<file path="config.mk">
export PLATFORM = ihp-sg13g2
export DESIGN_NAME = axi4_lite_regfile
export DESIGN_NICKNAME = d
export VERILOG_FILES = /design/src/rtl/axi4_lite_pkg.sv /design/src/rtl/axi4_lite_reg_bank.sv /design/src/rtl/axi4_lite_regfile.sv
export SDC_FILE = /design/constraint.sdc
export NUM_CORES = 1
export LEC_CHECK = 0
export ABC_AREA = 1
export BUFFER_PORTS_ARGS = -buffer_cell sg13g2_buf_1
export CAP_MARGIN = 25
export CORE_AREA = 18 18 178 181
export CTS_BUF_LIST = sg13g2_buf_16
export DETAILED_ROUTE_END_ITERATION = 8
export DIE_AREA = 0 0 196 199
export HOLD_SLACK_MARGIN = 0.06
export PLACE_DENSITY = 0.86
export SYNTH_ARGS = -nofsm -noshare
export SYNTH_HDL_FRONTEND = slang
export SYNTH_SLANG_ARGS = --single-unit
</file>
<file path="constraint.sdc">
create_clock -name clk_i -period 11.7 [get_ports clk_i]
set_input_delay 2.34 -clock clk_i [delete_from_list [all_inputs] [get_ports clk_i]]
set_output_delay 2.34 -clock clk_i [all_outputs]
set_load 0.01 [all_outputs]
</file>
<file path="src/rtl/axi4_lite_pkg.sv">
// Types shared by the AXI4-Lite write stage and register file: response codes,
// read FSM state encoding and an index-width helper.
package axi4_lite_pkg;

  typedef enum logic [1:0] {
    RESP_OKAY   = 2'b00,
    RESP_EXOKAY = 2'b01,
    RESP_SLVERR = 2'b10,
    RESP_DECERR = 2'b11
  } resp_e;

  // One-hot read FSM states.
  typedef logic [2:0] rd_state_t;
  localparam rd_state_t ST_IDLE = 3'b001;
  localparam rd_state_t ST_READ = 3'b010;
  localparam rd_state_t ST_RESP = 3'b100;

  function automatic int unsigned idx_width(input int unsigned depth);
    return (depth > 1) ? $clog2(depth) : 1;
  endfunction

endpackage

</file>
<file path="src/rtl/axi4_lite_reg_bank.sv">
// DEPTH x DATA_SIZE register storage with a byte-enable write port,
// a combinational read port and a flat image of all registers.
module axi4_lite_reg_bank
  import axi4_lite_pkg::*;
#(
  parameter  int unsigned DEPTH     = 4,
  parameter  int unsigned DATA_SIZE = 32,
  localparam int unsigned BYTES     = DATA_SIZE / 8,
  localparam int unsigned IDX_W     = idx_width(DEPTH)
) (
  input  logic                       clk_i,
  input  logic                       rst_clk_i,
  input  logic [DATA_SIZE-1:0]       wr_data_i,
  input  logic [IDX_W-1:0]           wr_idx_i,
  input  logic [BYTES-1:0]           wr_en_i,
  input  logic [IDX_W-1:0]           rd_idx_i,
  output logic [DATA_SIZE-1:0]       rd_data_o,
  output logic [DEPTH*DATA_SIZE-1:0] image_o
);

  logic [DATA_SIZE-1:0] mem_q [DEPTH];
  logic [DATA_SIZE-1:0] mem_d [DEPTH];

  // Out-of-range indices leave every register untouched.
  always_comb begin
    mem_d = mem_q;
    if (32'(wr_idx_i) < DEPTH) begin
      for (int b = 0; b < int'(BYTES); b++) begin
        if (wr_en_i[b]) begin
          mem_d[wr_idx_i][8*b +: 8] = wr_data_i[8*b +: 8];
        end
      end
    end
  end

  always_ff @(posedge clk_i or posedge rst_clk_i) begin
    if (rst_clk_i) begin
      for (int k = 0; k < int'(DEPTH); k++) begin
        mem_q[k] <= '0;
      end
    end else begin
      mem_q <= mem_d;
    end
  end

  assign rd_data_o = (32'(rd_idx_i) < DEPTH) ? mem_q[rd_idx_i] : '0;

  for (genvar k = 0; k < int'(DEPTH); k++) begin : g_image
    assign image_o[k*DATA_SIZE +: DATA_SIZE] = mem_q[k];
  end

endmodule

</file>
<file path="src/rtl/axi4_lite_regfile.sv">
// AXI4-Lite register file: commits write-stage commands into the register bank and
// serves AR/R reads through a three-state read FSM (one read outstanding at most).
module axi4_lite_regfile
  import axi4_lite_pkg::*;
#(
  parameter  int unsigned DEPTH     = 4,
  parameter  int unsigned DATA_SIZE = 32,
  localparam int unsigned BYTES     = DATA_SIZE / 8,
  localparam int unsigned IDX_W     = idx_width(DEPTH),
  localparam int unsigned OFF_W     = $clog2(BYTES),
  localparam int unsigned ADDR_W    = IDX_W + OFF_W
) (
  input  logic                       clk_i,
  input  logic                       rst_clk_i,
  input  logic [DATA_SIZE-1:0]       register_data_i,
  input  logic [IDX_W-1:0]           register_address_i,
  input  logic [BYTES-1:0]           enable_register_data_i,
  input  logic [ADDR_W-1:0]          read_address_i,
  input  logic                       read_address_valid_i,
  output logic                       read_address_ready_o,
  output logic [DATA_SIZE-1:0]       read_data_o,
  output logic [1:0]                 read_response_o,
  output logic                       read_data_valid_o,
  input  logic                       read_data_ready_i,
  output logic [DEPTH*DATA_SIZE-1:0] registers_o
);

  rd_state_t            state_q, state_d;
  logic [IDX_W-1:0]     idx_q, idx_d;
  logic [DATA_SIZE-1:0] rdata_q, rdata_d;
  resp_e                resp_q, resp_d;
  logic [DATA_SIZE-1:0] bank_rdata;

  axi4_lite_reg_bank #(
    .DEPTH     (DEPTH),
    .DATA_SIZE (DATA_SIZE)
  ) u_bank (
    .clk_i     (clk_i),
    .rst_clk_i (rst_clk_i),
    .wr_data_i (register_data_i),
    .wr_idx_i  (register_address_i),
    .wr_en_i   (enable_register_data_i),
    .rd_idx_i  (idx_q),
    .rd_data_o (bank_rdata),
    .image_o   (registers_o)
  );

  always_ff @(posedge clk_i or posedge rst_clk_i) begin
    if (rst_clk_i) begin
      state_q <= ST_IDLE;
      idx_q   <= '0;
      rdata_q <= '0;
      resp_q  <= RESP_OKAY;
    end else begin
      state_q <= state_d;
      idx_q   <= idx_d;
      rdata_q <= rdata_d;
      resp_q  <= resp_d;
    end
  end

  // The READ cycle samples the bank before any same-edge write lands (no bypass).
  always_comb begin
    state_d = state_q;
    idx_d   = idx_q;
    rdata_d = rdata_q;
    resp_d  = resp_q;
    case (state_q)
      ST_IDLE: begin
        if (read_address_valid_i) begin
          idx_d   = read_address_i[ADDR_W-1:OFF_W];
          state_d = ST_READ;
        end
      end
      ST_READ: begin
        if (32'(idx_q) < DEPTH) begin
          rdata_d = bank_rdata;
          resp_d  = RESP_OKAY;
        end else begin
          rdata_d = '0;
          resp_d  = RESP_DECERR;
        end
        state_d = ST_RESP;
      end
      ST_RESP: begin
        if (read_data_ready_i) begin
          state_d = ST_IDLE;
        end
      end
      default: state_d = ST_IDLE;
    endcase
  end

  assign read_address_ready_o = (state_q == ST_IDLE) && !rst_clk_i;
  assign read_data_valid_o    = (state_q == ST_RESP);
  assign read_data_o          = rdata_q;
  assign read_response_o      = resp_q;

  // Read addresses must be word aligned; a write command is a single-cycle pulse.
  assert property (@(posedge clk_i) disable iff (rst_clk_i)
    read_address_valid_i |-> (read_address_i[OFF_W-1:0] == '0))
    else $error("axi4_lite_regfile: unaligned read address %0h", read_address_i);

  assert property (@(posedge clk_i) disable iff (rst_clk_i)
    (enable_register_data_i != '0) |=>
      !((enable_register_data_i != '0) && (register_address_i == $past(register_address_i))))
    else $warning("axi4_lite_regfile: write enable held for more than one cycle");

endmodule

</file>
==> results_dict.tcl, run 1 <==
set metrics [dict create \
    fmax_mhz 204.1 \
    fp.dieW_um 196 \
    finalCriticalPeriod_ps 4899 \
    well_tap_count 0 \
    critPathMaxFanout 2 \
    viasPerCell 5.615 \
    synth_top_area_share_pct 55.62 \
    final-max-slew-violation-count 0 \
    hold_class "flip-flop to flip-flop" \
    gp_congestion 0.5366 \
    relSlewSlack_pct 73.97 \
    end_kind "output pin" \
    crit_required_ps 9360 \
    leakagePower_uw 0.5824 \
    antenna_found_initial 0 \
    yosys-top-cells-area "dfrbpq_1, nand2_1, o21ai_1, inv_1, nand3_1" \
    die_h_um 199 \
    clockBufferDepth 3 \
    layout-drive-gt1-share_pct 5.288 \
    holdWs_ps 286.1 \
    finalClockSkew_ps 5.022 \
    final-setup-viol-count 0 \
    ys_seq_area_share_pct 55.62 \
    grt_first_pass_wirelength_um 49060 \
    areaGrowthSynthToFinish_pct 25.49 \
    dr.pass1.iters 4 \
    numCtsBuffers 49 \
    critical_path.most_common_cell "buf_1" \
    dp_hpwl_um 24060 \
    start_util_pct 57.44 \
    nNetsFinal 1310 \
    cpPeakStageDelay_ps 100 \
    clock_latency_ps 290 \
    die_area_mm2 0.03900 \
    core.rowCount 42 \
    cap_violations 0 \
    grt_usage_pct 11.00 \
    syn_area_per_cell_um2 15.08 \
    fin_crit_sh_pct 41.87 \
    failed_checks "fanout limit" \
    crit_arrival_ps 2560 \
    postCtsSetupBuffers 0 \
    worstPathCellList "buf_1 > nor2_1 > buf_1" \
    synth_area_mm2 0.01453 \
    wirelength_metal2_um 17130 \
    hold_viol_final 0 \
    slowest_stage "buf_1" \
    fin_tns_setup_ps 0 \
    metal4_length_um 1457 \
    cts_resized 0 \
    ys_seq_elements 165 \
    synth_top_area_cell "dfrbpq_1" \
    cts.sinks 165 \
    dp_slack_ps 6798 \
    holdBufCountCts 0 \
    drc_errors 0 \
    rsz0062_at_grt "false" \
    pin_count 210 \
    num_vias 7114 \
    cts_tree "done" \
    portBuffers 205 \
    critical_path_buf_inv_count 2 \
    grt_overflow_total 0 \
    ant_nets 0 \
    drt-total-wl_um 32060 \
    layout_setup_ws_ps 6801 \
    cts-root-buf "buf_16" \
    status "complete, but fails checks" \
    tightest_slew_ps 652.7 \
    ys_types 20 \
    ir_drop_mv 2.674 \
    htree_levels 5 \
    fp.coreArea_mm2 0.02530 \
    crit_family "buffers and inverters" \
    grt_max_degree 17 \
    power_density_mw_per_mm2 121.8 \
    ys_warn_count 1 \
    path_clk_slew_ps 20 \
    grt_pass1_vias 6902 \
    detail_route.iter0.violations 454 \
    routed_wire_length_per_instance_um 25.30 \
    insertedDiodeCount 0 \
    wl_metal3_um 13470 \
    setup.worst_path.class "input port to output pin" \
    start_kind "input port" \
    syn-instance-count 964 \
    drv_fanout 1 \
]
## cell type report
class	count	area [um2]
inverter	105	577.0
fill	1144	7062
timing repair buffer	300	2177
clock inverter	5	27.22
clock buffer	49	2223
tie	2	14.52
multi-input combinational	641	5137
sequential	165	8083
## layer usage
metal | GRT usage [%] | vias to the layer above | part of all wire (%)
Metal1 | - | 3708 | -
Metal2 | 29.32 | 3199 | 53
Metal3 | 16.16 | 207 | 42
Metal4 | 0.1613 | 0 | 4.5
Metal5 | 0 | - | 0
## power breakdown
group          switching [uW]  total [uW]  internal, uW
clock network             218         826           607
registers                55.1         975           920
logic                     258         420           161
## stage by stage
step	area [um2]	utilization [%]	cells	total power, uW
finish	18240	72.09	1267	2221
global route	18240	72.09	1267	2316
CTS	18240	72.09	1267	2227
detailed placement	15990	63.20	1213	1393
global placement	15990	63.20	1213	1376
floorplan	14540	-	965	1260
## path summary, 6_finish.rpt
check | start | endpoint | slack [ps] | cells after the start
max | rst_clk_i | read_address_ready_o | 6800 | 3
min | read_data_o[23]$_DFFE_PP0P_ | read_data_o[23]$_DFFE_PP0P_ | 290 | 2
max reg2reg | idx_q[0]$_DFFE_PP0P_ | read_data_o[18]$_DFFE_PP0P_ | 9920 | 12
min reg2reg | read_data_o[23]$_DFFE_PP0P_ | read_data_o[23]$_DFFE_PP0P_ | 290 | 2
max in group asynchronous | rst_clk_i | u_bank.image_o[11]$_DFFE_PP0P_ | 8200 | 7
min in group asynchronous | rst_clk_i | read_data_o[1]$_DFFE_PP0P_ | 2340 | 2
## synth_stat cells
cell and number:
a21oi_1 3, buf_1 6, buf_16 2, buf_2 23
buf_4 12, buf_8 9, dfrbpq_1 165, inv_1 102
inv_2 3, nand2_1 354, nand2_2 12, nand2b_1 33
nand3_1 36, nor2_1 37, nor2_2 1, nor2b_1 32
nor2b_2 2, nor3_1 3, o21ai_1 128, tielo 1
## worst min-delay path: cells and delay by family (launching register included)
| kind | cells | cell delay, ps |
|---|---|---|
| flip-flops | 1 | 170 |
| AND/OR/NAND/NOR | 2 | 80 |
## sequential cells by signal, indices dropped and copies added, names as in the netlist
| register | count |
|---|---|
| read_data_o | 32 |
| idx_q | 2 |
| state_q | 3 |
| u_bank.image_o | 128 |
## cells in the final DEF (no fill, tap or decap), drive strengths merged
| cell type | instances |
|---|---|
| inv | 110 |
| buf | 349 |
| a21oi | 3 |
| o21ai | 128 |
| dfrbpq | 165 |
| nand2 | 366 |
| nand3 | 36 |
| nor2b | 34 |
| nor2 | 38 |
| tielo | 2 |
| nand2b | 33 |
| nor3 | 3 |
## cell families (layout without fill, tap and decap cells)
logic type	after synthesis	count (layout)	share of synthesized area (%)
flops	165	165	55.62
other cells	1	2	0.04994
buf+inv	157	459	8.989
simple gates	510	510	27.17
compound gates	131	131	8.177
Note: power is estimated with default switching activity, not from simulation.
==> run 2: changes to the inputs <==
- CORE_AREA: 18 18 178 181 -> 18 18 192 195
- DIE_AREA: 0 0 196 199 -> 0 0 210 213
- PLACE_DENSITY: 0.86 -> 0.77
- clock period: 11.7 -> 4.2 ns (I/O delays scaled with it)
==> results_dict.tcl, run 2 (synthesis gave the netlist of run 1 again) <==
set metrics [dict create \
    rsz0062_at_grt "false" \
    grt_usage_pct 9.499 \
    hold_depth 2 \
    well_tap_count 0 \
    critPathMaxFanout 2 \
    power_density_mw_per_mm2 337.3 \
    areaGrowthSynthToFinish_pct 25.59 \
    final_util_pct 60.41 \
    reg2reg_slack_ps 2640 \
    die_area_mm2 0.04473 \
    wirelength_metal2_um 16990 \
    multi_input_area_mm2 0.005137 \
    cts.sinks 165 \
    final_common_cell "nand2_1" \
    tightest_slew_ps 266.2 \
    fillers 1578 \
    htree_levels 5 \
    setup.worst_path.class "input port to output pin" \
    hold_viol_final 0 \
    cts_resized 0 \
    crit_required_ps 3360 \
    status "complete, but fails checks" \
    cpPeakStageDelay_ps 100 \
    slowest_stage "buf_1" \
    end_kind "output pin" \
    fin_tns_setup_ps 0 \
    fp.coreArea_mm2 0.03021 \
    totalPowerFinal_uw 6156 \
    holdBufCountCts 0 \
    metal4_length_um 776 \
    fin_crit_sh_pct 45.56 \
    regArea_mm2 0.008083 \
    hold_end "read_data_o[20]$_DFFE_PP0P_" \
    antenna_found_initial 0 \
    insertedDiodeCount 0 \
    final-setup-viol-count 0 \
    detail_route.iter0.violations 355 \
    final-max-slew-violation-count 0 \
    numCtsBuffers 49 \
    worstHoldStart "read_data_o[20]$_DFFE_PP0P_" \
    finalCriticalPeriod_ps 1913 \
    clockBufferDepth 3 \
    grt_overflow_total 0 \
    dp_hpwl_um 24960 \
    finalClockSkew_ps 3.999 \
    pin_count 210 \
    relSlewSlack_pct 89.38 \
    cts-root-buf "buf_16" \
    hold_class "flip-flop to flip-flop" \
    cts_tree "done" \
    core.rowCount 46 \
    fp.dieW_um 210 \
    layout_common_cells "nand2_1, buf_1, dfrbpq_1" \
    drt-total-wl_um 31700 \
    routed_wire_length_per_instance_um 24.98 \
    rr_endpoint "read_data_o[11]$_DFFE_PP0P_" \
    postCtsSetupBuffers 0 \
    crit_arrival_ps 1070 \
    start_kind "input port" \
    crit_start "rst_clk_i" \
    clock_latency_ps 290 \
    wl_metal3_um 13940 \
    dpl_cell_area_mm2 0.01600 \
    grt_first_pass_wirelength_um 48180 \
    fmax_mhz 522.6 \
    leakagePower_uw 0.8797 \
    grt_pass1_vias 6822 \
    top_layer "Metal4" \
    viasPerCell 5.438 \
    drc_errors 0 \
    drv_fanout 1 \
    ir_drop_mv 5.296 \
    grt_max_degree 17 \
    crit_family "buffers and inverters" \
    nNetsFinal 1312 \
    gp_congestion 0.5482 \
    worstPathCellList "buf_1 > nor2_1 > buf_1" \
    die_h_um 213 \
    critical_path_buf_inv_count 2 \
    fin_area_mm2 0.01825 \
    failed_checks "fanout limit" \
    portBuffers 205 \
    ant_nets 0 \
    largest_register_ffs 128 \
    num_vias 6901 \
    dp_slack_ps 2026 \
    cap_violations 0 \
    reg2reg_from "idx_q[0]$_DFFE_PP0P_" \
    path_clk_slew_ps 20 \
    layout_setup_ws_ps 2287 \
    start_util_pct 48.10 \
    r2r_cells 11 \
    layout-drive-gt1-share_pct 5.280 \
    dr.pass1.iters 5 \
    critical_path.most_common_cell "buf_1" \
]
==> run 2: cell count changes in the layout (fill, tap and decap cells not counted) <==
| cell | before | now |
|---|---|---|
| buf_1 | 300 | 302 |
==> run 2: stage by stage <==
stage	hold slack (ps)	std cells
2_1_floorplan	295.7	965
3_3_place_gp	280.4	1215
3_5_place_dp	281.9	1215
4_1_cts	290.1	1269
5_1_grt	300.0	1269
6_report	286.3	1269
==> run 2: how the worst max path moves through the flow <==
stage | end | slack, ps | cells past startpoint
after floorplan | idx_q[0]$_DFFE_PP0P_ | 350 | 1
after global placement | u_bank.image_o[16]$_DFFE_PP0P_ | 2060 | 6
after detailed placement | u_bank.image_o[18]$_DFFE_PP0P_ | 2030 | 6
after CTS | read_address_ready_o | 2290 | 3
after global routing | u_bank.image_o[80]$_DFFE_PP0P_ | 2230 | 6
final | read_address_ready_o | 2290 | 3
==> run 2: cell type report <==
cell class                 count  area share (%)
sequential                   165           44.28
multi-input combinational    641           28.14
inverter                     105           3.161
clock inverter                 5          0.1491
clock buffer                  49           12.18
tie                            2         0.07952
timing repair buffer         302           12.01
==> run 2: worst min-delay path: cells and delay by family (launching register included) <==
family / cells / cell delay, ps
flops: 1 / 170
simple gates: 2 / 80
==> run 2: power by group <==
part	switching (uW)	internal, uW	total (uW)
sequential	141	2560	2700
combinational	708	451	1160
clock	602	1690	2290
==> run 2: per-layer routing <==
metal / track usage, % / vias to the layer above
Metal3: 14.98 / 120
Metal2: 24.10 / 3075
Metal1: - / 3706
Metal4: 0 / 0
Metal5: 0 / -
==> run 3: changes to the inputs <==
- ABC_AREA: 1 -> 0
- CORE_AREA: 18 18 192 195 -> 18 18 185 188
- DIE_AREA: 0 0 210 213 -> 0 0 203 206
- clock period: 4.2 -> 1.6 ns (I/O delays scaled with it)
==> results_dict.tcl, run 3 <==
set metrics [dict create \
    rsz0062_at_grt "false" \
    totalPowerFinal_uw 16630 \
    num_vias 4503 \
    grt_pass1_vias 5069 \
    critPathMaxFanout 8 \
    dp_slack_ps 137.5 \
    synth_comb_area_leader "multiplexers" \
    synth_area_mm2 0.01315 \
    cts-root-buf "buf_16" \
    drt-total-wl_um 27790 \
    ys_seq_elements 165 \
    fin_crit_sh_pct 72.96 \
    clock_latency_ps 300 \
    syn-instance-count 425 \
    finalClockSkew_ps 20.02 \
    failed_checks "fanout limit" \
    fmax_mhz 856.7 \
    dpl.cell_count 650 \
    nNetsFinal 747 \
    ys_types 22 \
    end_kind "flip-flop" \
    start_kind "flip-flop" \
    cts.sinks 165 \
    drc_errors 0 \
    power_density_mw_per_mm2 990.8 \
    relSlewSlack_pct 74.39 \
    worstHoldStart "read_data_ready_i" \
    crit_required_ps 1760 \
    hold_depth 2 \
    layout_setup_ws_ps 432.7 \
    pin_count 210 \
    leakagePower_uw 0.8434 \
    reg2reg_from "state_q[2]$_DFFE_PP0P_" \
    layout_common_cells "buf_1, dfrbpq_1, mux2_1" \
    postCtsSetupBuffers 0 \
    gp_congestion 0.5936 \
    dp_hpwl_um 20590 \
    clockBufferDepth 3 \
    cts_tree "done" \
    drv_fanout 1 \
    grt_max_degree 17 \
    routed_wire_length_per_instance_um 39.47 \
    start_util_pct 47.47 \
    dr.pass1.iters 4 \
    core.rowCount 44 \
    tightest_slew_ps 642.2 \
    portBuffers 205 \
    rr_endpoint "read_data_o[3]$_DFFE_PP0P_" \
    grt_first_pass_wirelength_um 41780 \
    hold_end "state_q[2]$_DFFE_PP0P_" \
    yosysMostFrequentCell "dfrbpq_1" \
    ir_drop_mv 15.33 \
    synth_compound_area_share_pct 0.2483 \
    path_clk_slew_ps 20 \
    synth_top_area_share_pct 61.47 \
    crit_arrival_ps 1330 \
    synth_common_cells "dfrbpq_1, mux2_1, mux4_1" \
    fillers 1264 \
    yosys-top-cells-area "dfrbpq_1, mux2_1, mux4_1, buf_8, buf_4" \
    status "complete, but fails checks" \
    viasPerCell 6.396 \
    synth_top_area_cell "dfrbpq_1" \
    insertedDiodeCount 0 \
    holdBufCountCts 0 \
    layout-drive-gt1-share_pct 10.94 \
    synthSimpleGateAreaFrac_pct 1.973 \
    synth-main-ff-cell "dfrbpq_1" \
    ys_warn_count 1 \
    syn_area_per_cell_um2 30.94 \
    hold_class "input port to flip-flop" \
    htree_levels 5 \
    grt_overflow_total 0 \
    cap_violations 0 \
    ys_seq_area_share_pct 61.47 \
    fin_cells 704 \
    fp.dieW_um 203 \
    fin_tns_setup_ps 0 \
    synth_xor_area_share_pct 0 \
    grt_usage_pct 9.023 \
    numCtsBuffers 49 \
    synth_mux_area_share_pct 31.62 \
    finalCriticalPeriod_ps 1167 \
    final-max-slew-violation-count 0 \
    well_tap_count 0 \
    ant_nets 0 \
    final_common_cell "buf_1" \
    setup.worst_path.class "flip-flop to flip-flop" \
    die_area_mm2 0.04182 \
    fp.coreArea_mm2 0.02770 \
    hold_viol_final 0 \
    cts_resized 0 \
    areaGrowthSynthToFinish_pct 27.64 \
    reg2reg_slack_ps 430 \
    largest_register_ffs 128 \
    antenna_found_initial 0 \
    r2r_cells 5 \
    detail_route.iter0.violations 201 \
    final-setup-viol-count 0 \
    die_h_um 206 \
]
run 3: cell types whose count changed after synthesis, moves of 31 or more:
cell | before | now
nand2_1 | 354 | 5
mux2_1 | 0 | 162
o21ai_1 | 128 | 1
inv_1 | 102 | 3
nor2_1 | 37 | 0
nand2b_1 | 33 | 0
mux4_1 | 0 | 32
nand3_1 | 36 | 5
run 3: worst max-delay path by stage:
stage	from	end	slack (ps)	cells after the start
5_1_grt	state_q[0]$_DFFE_PP1P_	read_data_o[5]$_DFFE_PP0P_	370	4
2_1_floorplan	rst_clk_i	idx_q[0]$_DFFE_PP0P_	350	1
3_5_place_dp	register_address_i[1]	u_bank.image_o[121]$_DFFE_PP0P_	140	3
3_3_place_gp	register_address_i[0]	u_bank.image_o[117]$_DFFE_PP0P_	180	3
4_1_cts	state_q[2]$_DFFE_PP0P_	read_data_o[3]$_DFFE_PP0P_	420	5
6_report	state_q[2]$_DFFE_PP0P_	read_data_o[3]$_DFFE_PP0P_	430	5
run 3: layer usage:
| metal | vias to the layer above | GRT usage, % | routed length, um |
|---|---|---|---|
| Metal1 | 2294 | - | - |
| Metal2 | 2156 | 22.45 | 14640 |
| Metal3 | 53 | 14.58 | 12730 |
| Metal4 | 0 | 0 | 409 |
| Metal5 | - | 0 | 0 |
run 3: kinds of logic (layout without fill, tap and decap cells):
| family | after synthesis | count (layout) |
|---|---|---|
| AOI/OAI and AO/OA | 3 | 3 |
| buffers and inverters | 36 | 314 |
| DFF | 165 | 165 |
| muxes | 194 | 194 |
| other | 1 | 2 |
| and+or+nand+nor | 26 | 26 |
run 3: power by group:
| group | internal, uW | total (uW) | switching (uW) |
|---|---|---|---|
| combinational | 1850 | 3130 | 1270 |
| clock | 4440 | 6040 | 1600 |
| sequential | 6930 | 7470 | 539 |
| total | 13200 | 16600 | 3410 |
run 3: area by class of cell:
cell class / instances / area (um2) / area share [%]
multi-input cells: 223 / 4451 / 26.52
inverters: 4 / 32.66 / 0.1946
flip-flops and latches: 165 / 8083 / 48.16
tie cells: 2 / 14.52 / 0.08648
clock inverters: 5 / 27.22 / 0.1621
repair buffers: 256 / 1954 / 11.64
clock buffers: 49 / 2223 / 13.24
run 3: per-stage QoR:
step                cell area [um2]  util [%]  hold slack, ps
finish                        16790     60.59           205.2
CTS                           16790     60.59           171.8
global route                  16790     60.59           163.9
detailed placement            14540     52.47           309.2
floorplan                     13160         -           293.4
global placement              14540     52.47           306.9
run 3: critical path, stage by stage (launching register included):
cell      delay [ps]
dfrbpq_1         210
inv_4             50
nand3_1          240
buf_4            200
buf_1            170
mux2_1           170
